[src/rtl/iiitb_gc_pkg.sv]
// Shared helpers for the up/down Gray counter: code conversions and direction encoding.
package iiitb_gc_pkg;

  localparam logic GC_UP = 1'b1;
  localparam logic GC_DN = 1'b0;

  function automatic logic [31:0] bin2gray(input logic [31:0] b);
    return b ^ (b >> 1);
  endfunction

  // Prefix XOR from the MSB of a width-bit Gray word down to bit 0.
  function automatic logic [31:0] gray2bin(input logic [31:0] g, input int width);
    logic [31:0] b;
    logic        x;
    b = '0;
    x = 1'b0;
    for (int i = width - 1; i >= 0; i--) begin
      x    = x ^ g[i];
      b[i] = x;
    end
    return b;
  endfunction

endpackage

[src/rtl/iiitb_gc_g2b.sv]
// Combinational Gray-to-binary converter (prefix XOR, MSB first) for the load path.
module iiitb_gc_g2b #(
  parameter int WIDTH = 8
) (
  input  logic [WIDTH-1:0] gray,
  output logic [WIDTH-1:0] bin
);

  always_comb begin
    logic [WIDTH-1:0] acc;
    acc = '0;
    acc[WIDTH-1] = gray[WIDTH-1];
    for (int i = WIDTH - 2; i >= 0; i--) begin
      acc[i] = acc[i+1] ^ gray[i];
    end
    bin = acc;
  end

endmodule

[src/rtl/iiitb_gc_updn.sv]
// Parametrised up/down Gray counter with clear, Gray load, wrap/saturate ends and a tc pulse.
// Optional step checker (gc_err output) is built when GC_STEP_CHECK_EN is defined.
module iiitb_gc_updn
  import iiitb_gc_pkg::*;
#(
  parameter int WIDTH     = 8,
  parameter int SATURATE  = 0,
  parameter int RESET_VAL = 0
) (
  input  logic             clk,
  input  logic             reset,
  input  logic             enable,
  input  logic             up_dn,
  input  logic             clear,
  input  logic             load,
  input  logic [WIDTH-1:0] load_gray,
  output logic [WIDTH-1:0] gray_count,
  output logic [WIDTH-1:0] bin_count,
  output logic             tc
`ifdef GC_STEP_CHECK_EN
  ,
  output logic             gc_err
`endif
);

  localparam logic [WIDTH-1:0] RV      = WIDTH'(RESET_VAL);
  localparam logic [WIDTH-1:0] RV_GRAY = RV ^ (RV >> 1);
  localparam logic [WIDTH-1:0] MAX     = '1;
  localparam logic [WIDTH-1:0] ONE     = WIDTH'(1);
  localparam bit               SAT     = (SATURATE != 0);

  logic [WIDTH-1:0] load_bin;
  logic [WIDTH-1:0] nb;
  logic             ntc;
  logic             at_max;
  logic             at_min;

  iiitb_gc_g2b #(.WIDTH(WIDTH)) u_g2b (
    .gray (load_gray),
    .bin  (load_bin)
  );

  assign at_max = (bin_count == MAX);
  assign at_min = (bin_count == '0);

  // tc flags the wrap step in wrap mode, and the step that reaches the limit in saturate mode.
  always_comb begin
    nb  = bin_count;
    ntc = 1'b0;
    if (clear) begin
      nb = RV;
    end else if (load) begin
      nb = load_bin;
    end else if (enable) begin
      if (up_dn == GC_UP) begin
        if (!(SAT && at_max)) begin
          nb  = bin_count + ONE;
          ntc = SAT ? (bin_count == MAX - ONE) : at_max;
        end
      end else begin
        if (!(SAT && at_min)) begin
          nb  = bin_count - ONE;
          ntc = SAT ? (bin_count == ONE) : at_min;
        end
      end
    end
  end

  always_ff @(posedge clk or negedge reset) begin
    if (!reset) begin
      bin_count  <= RV;
      gray_count <= RV_GRAY;
      tc         <= 1'b0;
    end else begin
      bin_count  <= nb;
      gray_count <= WIDTH'(bin2gray(32'(nb)));
      tc         <= ntc;
    end
  end

`ifdef GC_STEP_CHECK_EN
  logic [WIDTH-1:0] prev_gray;
  logic             ctrl_q;

  // Compares each registered Gray value with the one before it; jumps caused by load/clear are skipped.
  always_ff @(posedge clk or negedge reset) begin
    if (!reset) begin
      prev_gray <= RV_GRAY;
      ctrl_q    <= 1'b1;
      gc_err    <= 1'b0;
    end else begin
      prev_gray <= gray_count;
      ctrl_q    <= clear | load;
      if (clear) begin
        gc_err <= 1'b0;
      end else if (!ctrl_q && ($countones(prev_gray ^ gray_count) > 1)) begin
        gc_err <= 1'b1;
      end
    end
  end
`endif

endmodule

[config.mk]
export PLATFORM = ihp-sg13g2
export DESIGN_NAME = iiitb_gc_updn
export DESIGN_NICKNAME = d
export VERILOG_FILES = /design/src/rtl/iiitb_gc_pkg.sv /design/src/rtl/iiitb_gc_g2b.sv /design/src/rtl/iiitb_gc_updn.sv
export SDC_FILE = /design/constraint.sdc
export NUM_CORES = 1
export LEC_CHECK = 0
export BUFFER_PORTS_ARGS = -buffer_cell sg13g2_buf_1
export CAP_MARGIN = 20
export CORE_MARGIN = 20
export CORE_UTILIZATION = 45
export CTS_CLUSTER_DIAMETER = 120
export DETAILED_ROUTE_END_ITERATION = 10
export PLACE_DENSITY = 0.7
export SLEW_MARGIN = 25
export SYNTH_ARGS = -nofsm -noshare
export SYNTH_HDL_FRONTEND = slang
export SYNTH_HIERARCHICAL = 1
export SYNTH_SLANG_ARGS = --single-unit
[constraint.sdc]
create_clock -name clk -period 3.55 [get_ports clk]
set_clock_uncertainty 0.1 [all_clocks]
set_input_delay 0.71 -clock clk [delete_from_list [all_inputs] [get_ports clk]]
set_output_delay 0.71 -clock clk [all_outputs]
set_load 0.005 [all_outputs]
* Yosys cells after proc, flatten, opt, wreduce, memory -nomap -nowiden
Cells that the tools add are included.
** Cells by class
- Add/sub/neg operators :: 2
- Multipliers :: 0
- Div/mod/pow operators :: 0
- Order comparisons :: 0
- Equal/unequal tests :: 1
- Shifts and indexed selects :: 0
- Multiplexer cells :: 8
- Bitwise operators :: 8
- Reduce and logical (&&, ||, !) cells :: 1
** Operators with widths (count)
- $mux 8 :: 4
- $add 8x1->8 const B :: 1
- $eq 8x8->1 const B :: 1
- $logic_not 8->1 :: 1
- $sub 8x1->8 const B :: 1
- $xor 8x7->8 :: 1
- $xor 1x1->1 :: 7
- $mux 1 :: 4
** Storage, ports and cells
- Register bits after elaboration :: 17
- Bits in latches :: 0
- Memory bits (writable) :: 0
- Memory bits (read-only) :: 0
- Word-level logic and storage cells :: 23
- Memories :: 0

* Depth between registers and ports, before layout
- Depth after elaboration :: 10
- Mapped depth :: 7
- Mapped depth without buffers :: 7

* By module
Netlist, hierarchy kept.
** Modules (own cells, without submodules)
- iiitb_gc_updn :: times used 1, cells each 101, area each 1707.3 um2, sequential area each 783.8 um2
- iiitb_gc_g2b :: times used 1, cells each 15, area each 192.3 um2, sequential area each 0.0 um2

* Worst setup path before layout
No wires, ideal clock.
- Path kind :: input -> register
- From :: in load_gray[7]
- To :: reg gray_count[0]
- Setup time :: 0.125 ns
- Arrival time :: 1.599 ns
- Data required time :: 3.325 ns
- Setup slack :: 1.726 ns
- Cell stages on the path :: 7
- Path buffers :: 0
- Path through :: xnor2_1 > xnor2_1 > xnor2_1 > nand2_1 > o21ai_1 > nor2b_1 > xor2_1
** On the way
- Elaborated cells on any way between the ends :: 10
** RTL lines
- from (decl) :: line iiitb_gc_updn.sv:16 : input logic [WIDTH-1:0] load_gray,
- $xor 1x1->1 (6 in series) :: line iiitb_gc_g2b.sv:14 : acc[i] = acc[i+1] ^ gray[i];
- net load_bin[1] :: line iiitb_gc_updn.sv:32 : logic [WIDTH-1:0] load_bin;
- $mux 8 :: line iiitb_gc_updn.sv:52 : end else if (load) begin
- $mux 8 :: line iiitb_gc_updn.sv:50 : if (clear) begin
- net nb[1] :: line iiitb_gc_updn.sv:33 : logic [WIDTH-1:0] nb;
- $xor 8x7->8 :: line iiitb_gc_pkg.sv:8 : return b ^ (b >> 1);
- to (signal assigned) :: line iiitb_gc_updn.sv:76 : gray_count <= WIDTH'(bin2gray(32'(nb)));
- to (decl) :: line iiitb_gc_updn.sv:17 : output logic [WIDTH-1:0] gray_count,
The timed path passes the listed nets, and every way through them passes these cells.

* Final worst setup path
- From :: in load_gray[7]
- To :: reg gray_count[1]
** On the way
- Elaborated cells on any way between the ends :: 9
** RTL lines (line)
- $xor 1x1->1 (5 in series) :: iiitb_gc_g2b.sv:14
- net load_bin[2] :: iiitb_gc_updn.sv:32
- $mux 8 :: iiitb_gc_updn.sv:52
- $mux 8 :: iiitb_gc_updn.sv:50
- net nb[2] :: iiitb_gc_updn.sv:33
- $xor 8x7->8 :: iiitb_gc_pkg.sv:8
The timed path passes the listed nets, and every way through them passes these cells.

==> impl_metrics.py <==
metrics = {
    "run_status": {
        "status": "finished clean",
    },
    "flow_run": {
        "cap_viol_max_count": 0,
    },
    "floorplanning": {
        "die-width_um": 105,
        "nWellTaps": 0,
        "coreArea_um2": 3920,
        "dieHeight_um": 105,
        "ios": 31,
        "num_rows": 16,
        "initial_core_util_pct": 48.5,
        "die-area_um2": 11000,
    },
    "power_and_ir_drop": {
        "p_switching_w": 0.000107,
        "report.power.total_w": 0.000469,
        "sequentialPowerShare_pct": 63.0,
        "swShare_pct": 22.8,
        "powerDensity_nw_per_um2": 219,
        "internal_power_w": 0.000361,
        "ir_drop_v": 0.000998,
        "p_leak_nw": 122,
        "clockPowerShare_pct": 14.1,
        "pwr-share-comb_pct": 22.9,
    },
    "min_path": {
        "min_to": "tc",
        "hold_depth": 2,
        "hp-start": "bin_count[7]",
        "hold_class": "reg2reg",
    },
    "setup_path": {
        "critPathKind": "in2reg",
        "rr_startpoint": "bin_count[0]",
        "start_kind": "input pin",
        "max_stage_delay_ns": 0.28,
        "cp.arrival_ns": 1.83,
        "cp_slowest_cell": "xnor2_1",
        "crit_required_ns": 3.51,
        "path_max_fanout": 5,
        "reg2reg_slack_ns": 2.17,
        "crit_path_cell_trace": "buf_1 > xnor2_1 > xnor2_1 > xor2_1 > and2_1 > a21oi_1 > nor2_1 > xor2_1",
        "reg2regPathDepth": 6,
        "r2r_end": "gray_count[4]",
        "critPathCaptureType": "register",
    },
    "clock_tree": {
        "cts_tree": "built",
        "clock-sinks": 16,
        "cts.reportedPaths.clkPinSlew_ns": 0.05,
        "htreeDepth": 2,
        "cts.root.buffer_cell": "buf_2",
        "hold_buffers": 0,
        "cts_resized": 0,
        "cts_buffers": 5,
        "cts_setup_buffers": 0,
        "clock_path_buffers": 2,
        "clk_latency_ns": 0.18,
    },
    "detailed_routing": {
        "ant_nets": 0,
        "metal3_length_um": 1470,
        "dr.pass1.iters": 4,
        "via_per_inst": 5.73,
        "first_iter_violations": 46,
        "route.vias.total": 865,
        "wl_um": 3340,
        "drc": 0,
        "wl_metal4_um": 84,
        "wl_per_cell_um": 22.1,
        "wl_metal2_um": 1780,
    },
    "grt": {
        "first_global_vias": 859,
        "grtUsageTotal_pct": 4.57,
        "overflow": 0,
        "grt_max_degree": 9,
        "grt_pass1_wl_um": 5370,
        "antenna_found_initial": 0,
    },
    "synthesis": {
        "ys_types": 30,
        "ys_warn_count": 4,
        "seq_area_frac_synth_pct": 41.3,
        "ys.flop_type": "dfrbpq_1",
        "postSynthCellCount": 116,
        "yosysTopAreaCellShare_pct": 41.3,
        "syn-cell-area_um2": 1900,
        "synthTopCellsByArea": "dfrbpq_1 41%, xnor2_1 11%, xor2_1 8.4%",
        "avgSynthCellArea_um2": 16.4,
        "ys_seq_elements": 16,
        "synth_top_cell_by_area": "dfrbpq_1",
        "syn_nets": 130,
    },
    "layout": {
        "final_common_cell": "buf_1",
        "final_util_pct": 54.6,
        "instances_no_fill": 151,
        "area_growth_pct": 12.7,
        "diodes": 0,
        "nets": 167,
        "most-common-layout-cells": "35 x buf_1, 16 x dfrbpq_1, 14 x xnor2_1",
        "drive_gt1_share_pct": 9.93,
        "finalInstanceArea_um2": 2140,
    },
    "placement": {
        "placed_cells": 146,
        "dp_hpwl_um": 2720,
        "place.gp.congestion": 0.542,
        "placed_area_um2": 2100,
        "io_buffers": 30,
    },
    "sta": {
        "period_minus_slack_ns": 1.87,
        "hold_violations": 0,
        "clock.fmax_ghz": 0.535,
        "rsz0062_at_grt": "false",
        "fanout_violations": 0,
        "finalCritPeriodShare_pct": 52.7,
        "slew_headroom_pct": 89.3,
        "setup_violations": 0,
        "fin_setup_tns_ns": 0,
        "worst_slew_pin_slew_ns": 0.269,
        "report.final.slew_viol_count": 0,
    },
}
## worst max path at each step
stage	cells past startpoint	startpoint	end
3_3_place_gp	8	load_gray[7]	gray_count[0]
5_1_grt	8	load_gray[7]	gray_count[0]
4_1_cts	8	load_gray[7]	gray_count[1]
2_1_floorplan	7	load_gray[7]	gray_count[0]
3_5_place_dp	8	load_gray[7]	gray_count[1]
6_report	8	load_gray[7]	gray_count[1]
## cells by family (layout without fill, tap and decap cells)
family                 count (synthesis)  after routing  synth area share, %
XOR/XNOR                              25             25                 19.1
flip-flops                            16             16                 41.3
AO/OA/AOI/OAI                         20             20                 10.8
multiplexers                           4              4                 4.01
buffers and inverters                 13             48                 5.54
AND/OR/NAND/NOR                       38             38                 19.3
## per-layer routing
metal   part of all wire (%)  global-route usage [%]  vias up
Metal5                     0                       0        -
Metal4                   2.5                       0        0
Metal3                    44                    6.80       19
Metal2                    53                    12.2      378
Metal1                     -                       -      468
## through the flow
stage	hold slack, ns	setup WS, ns
6_report	0.301	1.68
5_1_grt	0.316	1.57
4_1_cts	0.300	1.68
3_5_place_dp	0.280	1.49
3_3_place_gp	0.276	1.56
2_1_floorplan	0.269	1.73
## area by class of cell
class | instances | area [um^2]
Clock buffer | 5 | 45.4
Fill cell | 220 | 1780
Inverter | 8 | 47.2
Sequential cell | 16 | 784
Multi-Input combinational cell | 87 | 1010
Timing Repair Buffer | 35 | 254
## registers in the layout, summed over array words and instances (netlist names)
signal / flops
bin_count: 8
gray_count: 7
tc: 1
## critical path: cells and delay by family
family	cells	cell delay, ns
and+or+nand+nor	2	0.25
buffers and inverters	1	0.09
AOI/OAI and AO/OA	1	0.03
xor gates and xnor gates	4	0.75
## cells in the mapped netlist, types with 2 or more instances
master,instances
and2_1,3
nand3b_1,3
o21ai_1,7
inv_2,2
mux2_2,2
xnor2_1,14
mux2_1,2
nor2b_1,2
dfrbpq_1,16
a21oi_2,3
nor3_1,4
and3_1,2
a21oi_1,7
nand2_1,8
nor2_1,7
xor2_1,11
buf_4,3
buf_1,2
inv_1,6
a22oi_1,2
## power by group through the flow
| stage | combinational [W] | clock (W) | sequential [W] |
|---|---|---|---|
| after global routing | 0.000123 | 0.0000738 | 0.000298 |
| after global placement | 0.000106 | 0 | 0.000298 |
| after floorplan | 0.0000728 | 0 | 0.000297 |
| after detailed placement | 0.000109 | 0 | 0.000298 |
| final | 0.000108 | 0.0000660 | 0.000295 |
| after CTS | 0.000109 | 0.0000671 | 0.000295 |
Note: power is estimated with default switching activity, not from simulation.
